$ cat config.mk
export PLATFORM = asap7
export DESIGN_NAME = alu_operand_stage
export DESIGN_NICKNAME = d
export VERILOG_FILES = /design/src/rtl/alu_operand_stage.sv
export SDC_FILE = /design/constraint.sdc
export NUM_CORES = 1
export LEC_CHECK = 0
export CAP_MARGIN = 20
export CORE_MARGIN = 0.5
export CORE_UTILIZATION = 50
export CORNER = BC
export DETAILED_ROUTE_END_ITERATION = 12
export DONT_BUFFER_PORTS = 1
export GPL_ROUTABILITY_DRIVEN = 0
export GPL_TIMING_DRIVEN = 0
export PLACE_DENSITY = 0.82
export SLEW_MARGIN = 20
export SYNTH_ARGS = -nofsm -noshare
export SYNTH_HDL_FRONTEND = slang
export SYNTH_SLANG_ARGS = --single-unit
$ cat constraint.sdc
# times in ps, capacitances in fF
create_clock -name clk -period 182 [get_ports clk]
set_clock_uncertainty 15 [all_clocks]
set_input_delay 54.6 -clock clk [delete_from_list [all_inputs] [get_ports clk]]
set_output_delay 54.6 -clock clk [all_outputs]
set_load 0.5 [all_outputs]
$ cat src/rtl/alu_operand_stage.sv
// ID/EX operand stage: one-entry skid register with operand select, EX/MEM and MEM/WB forwarding,
// and load-use stall. Forwarding and the load-use stall exist only when PIRISC_FORWARD_EN is defined.
module alu_operand_stage #(
  parameter int VAR_WIDTH  = 32,
  parameter int OP_WIDTH   = 4,
  parameter int REG_ADDR_W = 5
) (
  input  logic                  clk,
  input  logic                  rst,
  input  logic                  in_valid,
  output logic                  in_ready,
  input  logic [REG_ADDR_W-1:0] in_rs1,
  input  logic [REG_ADDR_W-1:0] in_rs2,
  input  logic [VAR_WIDTH-1:0]  in_rs1_data,
  input  logic [VAR_WIDTH-1:0]  in_rs2_data,
  input  logic [VAR_WIDTH-1:0]  in_imm,
  input  logic [VAR_WIDTH-1:0]  in_pc,
  input  logic [OP_WIDTH-1:0]   in_alu_op,
  input  logic [1:0]            in_a_sel,
  input  logic                  in_b_sel,
  input  logic [REG_ADDR_W-1:0] in_rd,
  input  logic                  in_rd_we,
  input  logic                  in_is_load,
  input  logic                  flush,
  input  logic [REG_ADDR_W-1:0] exmem_rd,
  input  logic                  exmem_we,
  input  logic                  exmem_is_load,
  input  logic [VAR_WIDTH-1:0]  exmem_result,
  input  logic [REG_ADDR_W-1:0] memwb_rd,
  input  logic                  memwb_we,
  input  logic [VAR_WIDTH-1:0]  memwb_result,
  output logic                  out_valid,
  input  logic                  out_ready,
  output logic [OP_WIDTH-1:0]   alu_opcode,
  output logic [VAR_WIDTH-1:0]  alu_a,
  output logic [VAR_WIDTH-1:0]  alu_b,
  output logic [VAR_WIDTH-1:0]  out_rs2_data,
  output logic [REG_ADDR_W-1:0] out_rd,
  output logic                  out_rd_we,
  output logic                  out_is_load,
  output logic [VAR_WIDTH-1:0]  out_pc,
  output logic                  load_hazard
);

  logic                  held_valid_q, held_valid_d;
  logic [OP_WIDTH-1:0]   opcode_q, opcode_d;
  logic [1:0]            a_sel_q, a_sel_d;
  logic                  b_sel_q, b_sel_d;
  logic [REG_ADDR_W-1:0] rs1_q, rs1_d, rs2_q, rs2_d;
  logic [VAR_WIDTH-1:0]  op1_q, op1_d, op2_q, op2_d;
  logic [VAR_WIDTH-1:0]  imm_q, imm_d, pc_q, pc_d;
  logic [REG_ADDR_W-1:0] rd_q, rd_d;
  logic                  rd_we_q, rd_we_d;
  logic                  is_load_q, is_load_d;

  logic [VAR_WIDTH-1:0]  fwd1, fwd2;
  logic                  out_fire;

`ifdef PIRISC_FORWARD_EN
  logic ex_match1, ex_match2, wb_match1, wb_match2;

  assign ex_match1 = exmem_we && (exmem_rd == rs1_q) && (rs1_q != '0);
  assign ex_match2 = exmem_we && (exmem_rd == rs2_q) && (rs2_q != '0);
  assign wb_match1 = memwb_we && (memwb_rd == rs1_q) && (rs1_q != '0);
  assign wb_match2 = memwb_we && (memwb_rd == rs2_q) && (rs2_q != '0);

  // EX/MEM is the newer producer, so it beats MEM/WB.
  assign fwd1 = ex_match1 ? exmem_result : (wb_match1 ? memwb_result : op1_q);
  assign fwd2 = ex_match2 ? exmem_result : (wb_match2 ? memwb_result : op2_q);

  assign load_hazard = held_valid_q && exmem_is_load && (ex_match1 || ex_match2);
`else
  logic unused_fwd_inputs;

  assign unused_fwd_inputs = ^{exmem_rd, exmem_we, exmem_is_load, exmem_result,
                               memwb_rd, memwb_we, memwb_result, rs1_q, rs2_q};
  assign fwd1        = op1_q;
  assign fwd2        = op2_q;
  assign load_hazard = 1'b0;
`endif

  assign out_valid = held_valid_q && !load_hazard;
  assign out_fire  = out_valid && out_ready;
  assign in_ready  = !held_valid_q || out_fire;

  always_comb begin
    held_valid_d = held_valid_q;
    opcode_d     = opcode_q;
    a_sel_d      = a_sel_q;
    b_sel_d      = b_sel_q;
    rs1_d        = rs1_q;
    rs2_d        = rs2_q;
    op1_d        = op1_q;
    op2_d        = op2_q;
    imm_d        = imm_q;
    pc_d         = pc_q;
    rd_d         = rd_q;
    rd_we_d      = rd_we_q;
    is_load_d    = is_load_q;
    if (in_valid && in_ready && !flush) begin
      held_valid_d = 1'b1;
      opcode_d     = in_alu_op;
      a_sel_d      = in_a_sel;
      b_sel_d      = in_b_sel;
      rs1_d        = in_rs1;
      rs2_d        = in_rs2;
      op1_d        = in_rs1_data;
      op2_d        = in_rs2_data;
      imm_d        = in_imm;
      pc_d         = in_pc;
      rd_d         = in_rd;
      rd_we_d      = in_rd_we;
      is_load_d    = in_is_load;
    end else if (out_fire || flush) begin
      held_valid_d = 1'b0;
    end else if (held_valid_q) begin
      // Absorb results retiring during a stall so they are not lost once MEM/WB moves on.
      op1_d = fwd1;
      op2_d = fwd2;
    end
  end

  always_ff @(posedge clk) begin
    if (rst) begin
      held_valid_q <= 1'b0;
      opcode_q     <= '0;
      a_sel_q      <= '0;
      b_sel_q      <= 1'b0;
      rs1_q        <= '0;
      rs2_q        <= '0;
      op1_q        <= '0;
      op2_q        <= '0;
      imm_q        <= '0;
      pc_q         <= '0;
      rd_q         <= '0;
      rd_we_q      <= 1'b0;
      is_load_q    <= 1'b0;
    end else begin
      held_valid_q <= held_valid_d;
      opcode_q     <= opcode_d;
      a_sel_q      <= a_sel_d;
      b_sel_q      <= b_sel_d;
      rs1_q        <= rs1_d;
      rs2_q        <= rs2_d;
      op1_q        <= op1_d;
      op2_q        <= op2_d;
      imm_q        <= imm_d;
      pc_q         <= pc_d;
      rd_q         <= rd_d;
      rd_we_q      <= rd_we_d;
      is_load_q    <= is_load_d;
    end
  end

  always_comb begin
    alu_a = fwd1;
    case (a_sel_q)
      2'd1:    alu_a = pc_q;
      2'd2:    alu_a = '0;
      default: alu_a = fwd1;
    endcase
  end

  assign alu_b        = b_sel_q ? imm_q : fwd2;
  assign out_rs2_data = fwd2;
  assign alu_opcode   = opcode_q;
  assign out_rd       = rd_q;
  assign out_rd_we    = rd_we_q;
  assign out_is_load  = is_load_q;
  assign out_pc       = pc_q;

endmodule

# == After elaboration in Yosys (flattened, before gate mapping) ==
# Index checks and enable logic that the tools add are counted.
# word_totals
ff_bits,143
out_inout_bits,142
inputBits,234
wordCells,27
# classes
reduce_logical,8
n_mux,6
n_eq_ne,2
# op_table
cell,count
two-way mux 32 bit,3
case mux 32 bit (2 select lines),1
logical AND 1 bit,3
equality test 2 x 1 -> 1 bit (second input constant),1
equality test 2 bit (second input constant),1
zero test 1 bit,2
logical OR 1 bit,2
two-way mux 1 bit,2
nonzero test 2 bit,1

# == Longest topological paths before layout ==
# Gate-level depths: netlist of the first run.
# depth
ltp_word,5
mapped_depth,7

# == Worst setup path before layout of the first run ==
# OpenSTA, ideal clock, no wires.
# synth_path
path_kind,reg2out
from,reg a_sel_q[0]
to,out alu_a[22]
path_buffers,2
setup_slack_ps,-22.6
path_stages_with_launch,6
t_arrival_ps,135.0
path_cell_list,DFFHQNx1 BUFx2 BUFx3 INVx1 NAND2x1 OAI22x1
# synth_via
elab_chain_len,2
elab_cells_between_ends,3
# synth_lines
item,line,text
start: declaration,47,"logic [1:0] a_sel_q, a_sel_d;"
start signal: assignment,141,a_sel_q <= a_sel_d;
equality test 2 bit or equality test 2 x 1 -> 1 bit (tied branches),157,case (a_sel_q)
case mux 32 bit (2 select lines) *,157,
end: declaration,35,"output logic [VAR_WIDTH-1:0] alu_a,"
# Mark *: on every way between the ends. The rest lies on a longest branch, timed or not.

# == Worst setup path after layout of the first run ==
# layout_path
from,reg a_sel_q[0]
to,out alu_a[23]
# Same word-level chain as after synthesis.

==> results.py, run 1 <==
metrics = {
    "status": {
        "status": "finished with violations",
        "violations": "negative setup slack",
    },
    "routing": {
        "top_layer_used": "M7",
        "wl_per_cell_um": 2.73,
        "wl_um": 3070,
        "via_per_inst": 8.11,
        "drc": 0,
        "vias": 9101,
        "drt_iter0_drc": 241,
        "wl_m3_um": 1400,
        "wl_m4_um": 554,
        "antenna_left": 0,
        "dr.pass1.iters": 4,
        "wl_m2_um": 942,
    },
    "yosys": {
        "ys_seq_area_share_pct": 40.7,
        "synth_seq_cells": 143,
        "synthAdderAreaFrac_pct": 0,
        "synthCells": 824,
        "yosys.area_share.simple_pct": 19.5,
        "synth.avg_cell_area_um2": 0.124,
        "synth_cell_type_count": 21,
        "synth_compound_area_share_pct": 25.5,
        "synth_xor_area_share_pct": 0.157,
        "netlist_area_um2": 102,
        "synth_comb_area_leader": "compound AO/OA/AOI/OAI gates",
        "syn_nets": 1058,
        "synth_warnings": 1,
    },
    "cells_and_area": {
        "final_common_cell": "BUFx2",
        "drive_gt1_share_pct": 52.9,
        "multi_input_area_um2": 47.7,
        "mostFrequentLayoutCells": "BUFx2, OA211x2, DFFHQNx1",
        "fill_cells": 830,
        "area_delta_synth_final_pct": 32.2,
        "antenna_cells": 0,
        "final_nets": 1239,
        "final-seq-area_um2": 41.7,
    },
    "pwr": {
        "internal_power_w": 0.00254,
        "sequentialPowerShare_pct": 38.7,
        "p_leak_nw": 97.0,
        "swShare_pct": 26.5,
        "pwr-share-comb_pct": 19.9,
        "power_density_mw_per_mm2": 25500,
        "pwr-share-clk_pct": 41.4,
        "ir_worst_vdd_mv": 10.2,
        "p_sw_w": 0.000916,
    },
    "grt": {
        "grt_max_degree": 17,
        "grt_pass1_vias": 7701,
        "grt-ovfl-total": 0,
        "grtUsageTotal_pct": 14.0,
        "grt_pass1_wl_um": 4050,
    },
    "sta": {
        "finalHoldViolations": 0,
        "grt_setup_unrepaired": "yes",
        "timing.final.crit_share_pct": 143,
        "min_period_ps": 261,
        "setup_ws_ps": -78.6,
        "tightest_slew_ps": 47.5,
        "fmax_ghz": 3.84,
        "setup_violations": 246,
        "holdWs_ps": 1.87,
        "maxSlewViolCount": 0,
        "relSlewSlack_pct": 85.2,
    },
    "floorplan": {
        "die_y_um": 15.3,
        "die_width_um": 15.3,
        "die_area_um2": 235,
        "io_pins": 376,
        "coreArea_um2": 200,
        "rows": 52,
        "initial_core_util_pct": 51.2,
    },
    "critical_path": {
        "path_delay_family": "flip-flops",
        "cp.arrival_ps": 191,
        "max_stage_delay_ps": 39,
        "crit_type": "register to output port",
        "path_cells": "BUFx6f, BUFx12f, XOR2x2, OAI22x1",
        "cp_num_buf_inv": 2,
        "critPathRequiredTime_ps": 112,
        "crit_slowest_cell": "DFFHQNx1",
        "worstPathMaxFanout": 8,
        "cp-start-kind": "register",
        "end_kind": "output port",
    },
    "cts": {
        "cts_root_buf": "BUFx4",
        "htree_levels": 4,
        "cts_max_path_buffers": 2,
        "clkSlewWorstSetupHoldPaths_ps": 13,
        "cts_num_sinks": 143,
        "clock_latency_ps": 63,
        "numCtsBuffers": 17,
        "cts_tree": "done",
    },
    "place": {
        "preCtsSetupSlack_ps": -24.0,
        "post-dp-hpwl_um": 1970,
        "port_buffers": 0,
    },
    "flow_run": {
        "maxCapViolations": 0,
    },
    "min_path": {
        "hp-class": "input pin to register",
    },
}
==> synthesized netlist by cell type <==
cell type / n / share of area (%)
OA211x2: 167 / 19
INVx1: 145 / 6.2
DFFHQNx1: 143 / 41
OR4x1: 141 / 14
BUFx2: 83 / 5.9
NAND2x1: 57 / 4.9
OA21x2: 32 / 3.2
AO21x1: 24 / 2.0
BUFx6f: 10 / 1.4
OAI22x1: 8 / 1.1
NOR2x1: 3 / 0.26
INVx2: 2 / 0.11
BUFx12f: 1 / 0.26
BUFx3: 1 / 0.085
BUFx4f: 1 / 0.11
NOR2x2: 1 / 0.14
OAI21x1: 1 / 0.11
OR2x2: 1 / 0.085
OR5x1: 1 / 0.11
TIELOx1: 1 / 0.043
XOR2x2: 1 / 0.16
==> timing repair <==
action                                 CTS  global route
cloned                                   7            18
resized for setup                       89           129
pin swaps                               24           192
setup buffers                            9            16
setup endpoints to repair              168           251
endpoints found under the hold margin   85            27
hold buffers                            90            27
==> cells by family after synthesis <==
logic type	after synthesis
AO/OA/AOI/OAI	232
XOR/XNOR	1
AND/OR/NAND/NOR	204
buffers and inverters	243
flip-flops	143
other	1
==> routing by layer <==
layer  vias to the layer above  track usage [%]
M1                        3292                -
M2                        4640             30.8
M3                         961             27.2
M4                         200             7.14
M5                           4             3.73
M6                           4                0
M7                           -                0
==> worst paths after layout <==
path,from,endpoint,slack [ps],depth (start not counted)
setup reg to reg,held_valid_q,out_rs2_data[21],-36,9
hold / removal,in_rs2_data[22],out_rs2_data[22],2,2
setup / recovery,a_sel_q[0],alu_a[23],-79,4
hold reg to reg,imm_q[0],imm_q[0],36,2
==> worst register-to-register path, stage delays in order (launching register included) <==
cell	delay, ps
DFFHQNx1	46
NOR2x2	16
BUFx6f	19
BUFx6f	14
BUFx6f	11
BUFx6f	12
BUFx12f	14
BUFx12f	16
OR4x1	26
OA211x2	26
==> state kept, by name, summed over array words and instances, names as in the netlist, 2 cells and up <==
| name | flops |
|---|---|
| a_sel_q | 2 |
| out_rs2_data | 32 |
| imm_q | 32 |
| out_rd | 5 |
| fwd1 | 32 |
| alu_opcode | 4 |
| out_pc | 32 |
==> layout make-up <==
class / instances / area share (%)
timing repair buffer: 165 / 12.4
multi-input combinational: 437 / 35.2
inverter: 147 / 5.02
clock buffer: 23 / 3.92
sequential: 143 / 30.8
tap: 104 / 2.24
buffer: 93 / 9.35
clock inverter: 9 / 1.01
tie: 1 / 0.0323
==> per-stage QoR <==
stage          total power (W)  std cells  area, µm²  utilization (%)  TNS [ps]
4_1_cts                0.00338       1066        125             62.6     -4915
6_report               0.00346       1122        135             67.7     -7073
2_1_floorplan          0.00183        824        104                -      -746
5_1_grt                0.00352       1122        135             67.7     -8016
3_3_place_gp           0.00189        928        107             53.6     -2754
3_5_place_dp           0.00189        928        107             53.6     -2909
==> power by group through the flow <==
stage / Combinational, W / Sequential (W) / Clock (W)
6_report: 0.000687 / 0.00134 / 0.00143
3_3_place_gp: 0.000525 / 0.00136 / 0
3_5_place_dp: 0.000528 / 0.00136 / 0
4_1_cts: 0.000618 / 0.00133 / 0.00143
5_1_grt: 0.000710 / 0.00134 / 0.00147
2_1_floorplan: 0.000466 / 0.00136 / 0
No activity file was read; power rests on OpenSTA's default activity.
==> run 2: changes to the inputs <==
Settings changed: MAX_ROUTING_LAYER set to M5, PLACE_DENSITY 0.82 to 0.8.
Clock period 182 ps to 330 ps, I/O delays scaled along.
==> run 2 against run 1 <==
  * The flow now finishes without violations
  * Sequential power fell by 45%
  * Highest routed layer is now M5
  * Routed wire length fell by 13%
  * Final area down 17%
  * Via count fell by 13%
  * Sequential cell count did not move
  * Clock power fell by 46%
  * Register-to-register slack improved by 160 ps
  * Critical path type unchanged
  * Sequential share of layout area increased by 6.3 points
==> results.py, run 2 (synthesis results as in run 1) <==
metrics = {
    "status": {
        "status": "complete, no violations",
    },
    "critical_path": {
        "cp-start-kind": "register",
        "crit_slowest_cell": "DFFHQNx1",
        "end_kind": "output port",
        "path_cells": "BUFx2, BUFx2, NAND2x1, OA211x2, AO21x1",
        "max_stage_delay_ps": 36,
        "cpMostUsedCell": "BUFx2",
        "cp.arrival_ps": 209,
        "crit_type": "register to output port",
        "r2r-start": "held_valid_q",
        "cp-startpoint": "a_sel_q[0]",
        "critPathRequiredTime_ps": 216,
        "path_delay_family": "buffers and inverters",
        "cp_num_buf_inv": 2,
        "worstPathMaxFanout": 10,
    },
    "sta": {
        "fmax_ghz": 3.09,
        "holdWs_ps": 27.2,
        "timing.final.crit_share_pct": 98.0,
        "tightest_slew_ps": 50.4,
        "grt_setup_unrepaired": "yes",
        "relSlewSlack_pct": 84.2,
        "finalHoldViolations": 0,
        "maxSlewViolCount": 0,
        "min_period_ps": 323,
        "setup_violations": 0,
    },
    "place": {
        "post-dp-hpwl_um": 2020,
        "port_buffers": 0,
        "dpl.cell_count": 928,
    },
    "grt": {
        "grt_pass1_vias": 7299,
        "grt-ovfl-total": 0,
        "grtUsageTotal_pct": 17.5,
        "grt_max_degree": 17,
        "grt_pass1_wl_um": 3900,
    },
    "cells_and_area": {
        "area_delta_synth_final_pct": 9.85,
        "drive_gt1_share_pct": 38.9,
        "fin_cells": 960,
        "final_nets": 1077,
        "antenna_cells": 0,
        "final_common_cell": "OA211x2",
        "utilization_pct": 56.2,
        "mostFrequentLayoutCells": "OA211x2, INVx1, DFFHQNx1",
    },
    "cts": {
        "postCtsSetupBuffers": 0,
        "cts_tree": "done",
        "clock_latency_ps": 62,
        "postCtsHoldBufs": 0,
        "htree_levels": 4,
        "cts_num_sinks": 143,
        "cts_root_buf": "BUFx4",
        "cts_max_path_buffers": 2,
        "numCtsBuffers": 17,
        "clkSlewWorstSetupHoldPaths_ps": 14,
    },
    "routing": {
        "dr.pass1.iters": 6,
        "antenna_left": 0,
        "vias": 7948,
        "wl_m4_um": 502,
        "wl_um": 2670,
        "wl_m3_um": 1140,
        "wl_m2_um": 874,
        "drt_iter0_drc": 239,
        "top_layer_used": "M5",
        "wl_per_cell_um": 2.78,
        "drc": 0,
        "via_per_inst": 8.28,
    },
    "pwr": {
        "fin_total_pwr_w": 0.00179,
        "power_density_mw_per_mm2": 15900,
        "p_leak_nw": 70.8,
        "ir_worst_vdd_mv": 4.67,
    },
    "floorplan": {
        "die_area_um2": 235,
        "die_y_um": 15.3,
        "rows": 52,
        "io_pins": 376,
        "coreArea_um2": 200,
        "initial_core_util_pct": 51.2,
        "die_width_um": 15.3,
    },
    "min_path": {
        "hp-class": "input pin to register",
        "min_from": "rst",
    },
    "flow_run": {
        "maxCapViolations": 0,
    },
}
## run 2: cell types whose count changed in the layout (fill, tap and decap cells not counted), sizes merged
cell     change
BUF        -163
CKINVDC      +2
INV          -1
## run 2: repair_timing
action,in CTS,in global routing
pin swaps,0,0
cloned,0,0
gates resized for setup,1,0
setup endpoints to repair,8,8
## run 2: final cells by class
class                           count  area, µm²
Sequential cell                   143       41.7
Inverter                          147       6.46
Buffer                             96       7.98
Tap cell                          104       3.03
Fill cell                        1029       87.6
Tie cell                            1     0.0437
Multi-Input combinational cell    437       46.3
Clock inverter                     10       2.01
Clock buffer                       22       4.99
## run 2: worst reg2reg max path: stages (launching register included)
cell and delay, ps:
DFFHQNx1 48, NOR2x2 24, BUFx4f 27, BUFx2 27
OR4x1 32, OA211x2 26
## run 2: stage by stage
stage               setup TNS [ps]  instance area (µm²)  worst slack [ps]
detailed placement               0                  105              40.0
CTS                              0                  113              6.14
finish                           0                  113              6.73
global placement                 0                  105              40.5
global route                 -5.34                  113             -1.44
floorplan                        0                  102              57.4
## run 2: power by group
part / leakage, nW / total, W / internal (W) / switching (W)
combinational: 41.8 / 0.000282 / 0.000141 / 0.000140
clock: 5.84 / 0.000776 / 0.000459 / 0.000318
sequential: 23.2 / 0.000733 / 0.000709 / 0.0000235
## run 2: worst paths after layout
path         cells past startpoint          endpoint  slack [ps]
max                              5         alu_a[18]           7
min                              2          fwd1[22]          27
max reg2reg                      5  out_rs2_data[12]         128
min reg2reg                      2          imm_q[0]          37
## run 2: routing by layer
metal  global-route usage, %  up-vias
M5                      4.94        0
M4                      7.47      161
M7                         -        -
M6                         -        0
M3                      24.4      757
M1                         -     2968
M2                      30.0     4062
==> run 3: changes to the inputs <==
Clock period 330 ps to 310 ps, I/O delays scaled along.
==> run 3 against run 2 <==
  * Clock power rose by 6.4%
  * Cell count rose by 0.10%
  * Largest power group unchanged
  * Highest routed layer unchanged
  * Non-clock buffer count rose by 1
==> results.py, run 3 (synthesis results as in run 1) <==
metrics = {
    "status": {
        "status": "complete, no violations",
    },
    "critical_path": {
        "cp_num_buf_inv": 2,
        "rrSetupSlack_ps": 118,
        "worstReg2RegEnd": "out_rs2_data[12]",
        "path_delay_family": "compound AO/OA/AOI/OAI gates",
        "cp.arrival_ps": 194,
        "critPathRequiredTime_ps": 202,
        "max_stage_delay_ps": 40,
        "path_cells": "BUFx6f, BUFx4f, NAND2x1, OA211x2, AO21x1",
        "worstPathMaxFanout": 10,
        "crit_type": "register to output port",
        "cp-start-kind": "register",
        "end_kind": "output port",
        "r2r-start": "held_valid_q",
        "ff2ff_path_depth": 5,
        "crit_slowest_cell": "DFFHQNx1",
    },
    "cts": {
        "clock_latency_ps": 62,
        "cts_max_path_buffers": 2,
        "clkSlewWorstSetupHoldPaths_ps": 14,
        "cts_num_sinks": 143,
        "cts_tree": "done",
        "htree_levels": 4,
        "numCtsBuffers": 17,
        "cts_root_buf": "BUFx4",
    },
    "sta": {
        "fmax_ghz": 3.31,
        "timing.final.crit_share_pct": 97.5,
        "min_period_ps": 302,
        "relSlewSlack_pct": 84.7,
        "setup_ws_ps": 7.61,
        "tightest_slew_ps": 49.0,
        "tns_ps": 0,
        "grt_setup_unrepaired": "no",
        "setup_violations": 0,
        "maxSlewViolCount": 0,
        "finalHoldViolations": 0,
    },
    "floorplan": {
        "die_y_um": 15.3,
        "io_pins": 376,
        "coreArea_um2": 200,
        "initial_core_util_pct": 51.2,
        "rows": 52,
        "die_area_um2": 235,
        "die_width_um": 15.3,
    },
    "routing": {
        "drc": 0,
        "vias": 7954,
        "wl_m3_um": 1130,
        "via_per_inst": 8.28,
        "wl_per_cell_um": 2.78,
        "antenna_left": 0,
        "wl_m2_um": 884,
        "wl_m4_um": 498,
        "drt_iter0_drc": 218,
        "dr.pass1.iters": 6,
        "wl_um": 2670,
    },
    "cells_and_area": {
        "final_common_cell": "OA211x2",
        "antenna_cells": 0,
        "final-seq-area_um2": 41.7,
        "area_delta_synth_final_pct": 10.2,
        "drive_gt1_share_pct": 39.1,
        "utilization_pct": 56.4,
        "multi_input_area_um2": 46.3,
        "fin_cells": 961,
        "fill_cells": 1030,
        "final_nets": 1078,
        "mostFrequentLayoutCells": "OA211x2, INVx1, DFFHQNx1",
    },
    "pwr": {
        "power_density_mw_per_mm2": 16900,
        "p_leak_nw": 71.5,
        "ir_worst_vdd_mv": 4.94,
    },
    "place": {
        "dpl.cell_count": 928,
        "port_buffers": 0,
        "post-dp-hpwl_um": 2020,
        "preCtsSetupSlack_ps": 32.0,
    },
    "grt": {
        "grt_pass1_wl_um": 3900,
        "grtUsageTotal_pct": 17.6,
        "grt-ovfl-total": 0,
        "grt_pass1_vias": 7300,
        "grt_max_degree": 17,
    },
    "min_path": {
        "min_to": "fwd1[22]",
        "min_from": "rst",
        "holdPathStages": 2,
        "hp-class": "input pin to register",
    },
    "flow_run": {
        "maxCapViolations": 0,
    },
}
-- run 3: cell types whose count changed in the layout (fill, tap and decap cells not counted) --
cell	change
INVx2	+1
INVx1	-1
BUFx2	-7
BUFx4f	+3
BUFx6f	+2
BUFx3	+3
-- run 3: final cells by class --
type                       instances  area share (%)
multi-input combinational        437            41.0
tie                                1          0.0387
buffer                            96            7.33
tap                              104            2.68
sequential                       143            36.9
timing repair buffer               1          0.0774
inverter                         147            5.73
clock buffer                      22            4.41
clock inverter                    10            1.78
-- run 3: worst max-delay path by stage --
stage / start / end / slack (ps) / cells past startpoint
final: a_sel_q[0] / alu_a[18] / 8 / 5
after global routing: a_sel_q[1] / alu_a[13] / 0.6 / 4
after CTS: b_sel_q / alu_b[4] / 0.8 / 4
after detailed placement: out_ready / in_ready / 32 / 4
after global placement: out_ready / in_ready / 32 / 4
after floorplan: out_ready / in_ready / 49 / 4
-- run 3: routing by layer --
| metal | global-route usage (%) | vias up | part of all wire [%] |
|---|---|---|---|
| M4 | 7.47 | 156 | 19 |
| M1 | - | 2970 | - |
| M6 | - | 0 | 0 |
| M5 | 4.94 | 0 | 5.7 |
| M7 | - | - | 0 |
| M3 | 24.4 | 757 | 42 |
| M2 | 30.0 | 4071 | 33 |
-- run 3: repair_timing --
action                     in CTS  in global routing
cloned                          0                  0
setup endpoints to repair      29                 43
setup buffers                   0                  1
hold buffers                    0                  0
resized for setup               6                  9
pin swaps                       1                  2
-- run 3: power breakdown --
part,switching (W),internal (W),leakage [nW]
Combinational,0.000150,0.000153,42.5
Clock,0.000338,0.000488,5.84
Sequential,0.0000251,0.000755,23.2
Total,0.000513,0.00140,71.5
-- run 3: stage by stage --
stage	instance area [µm²]	hold slack, ps	total power [W]
after CTS	113	19.2	0.00191
after global routing	113	18.4	0.00195
after detailed placement	105	36.0	0.00110
final	113	21.3	0.00191
after global placement	105	35.8	0.00110
after floorplan	102	35.1	0.00106
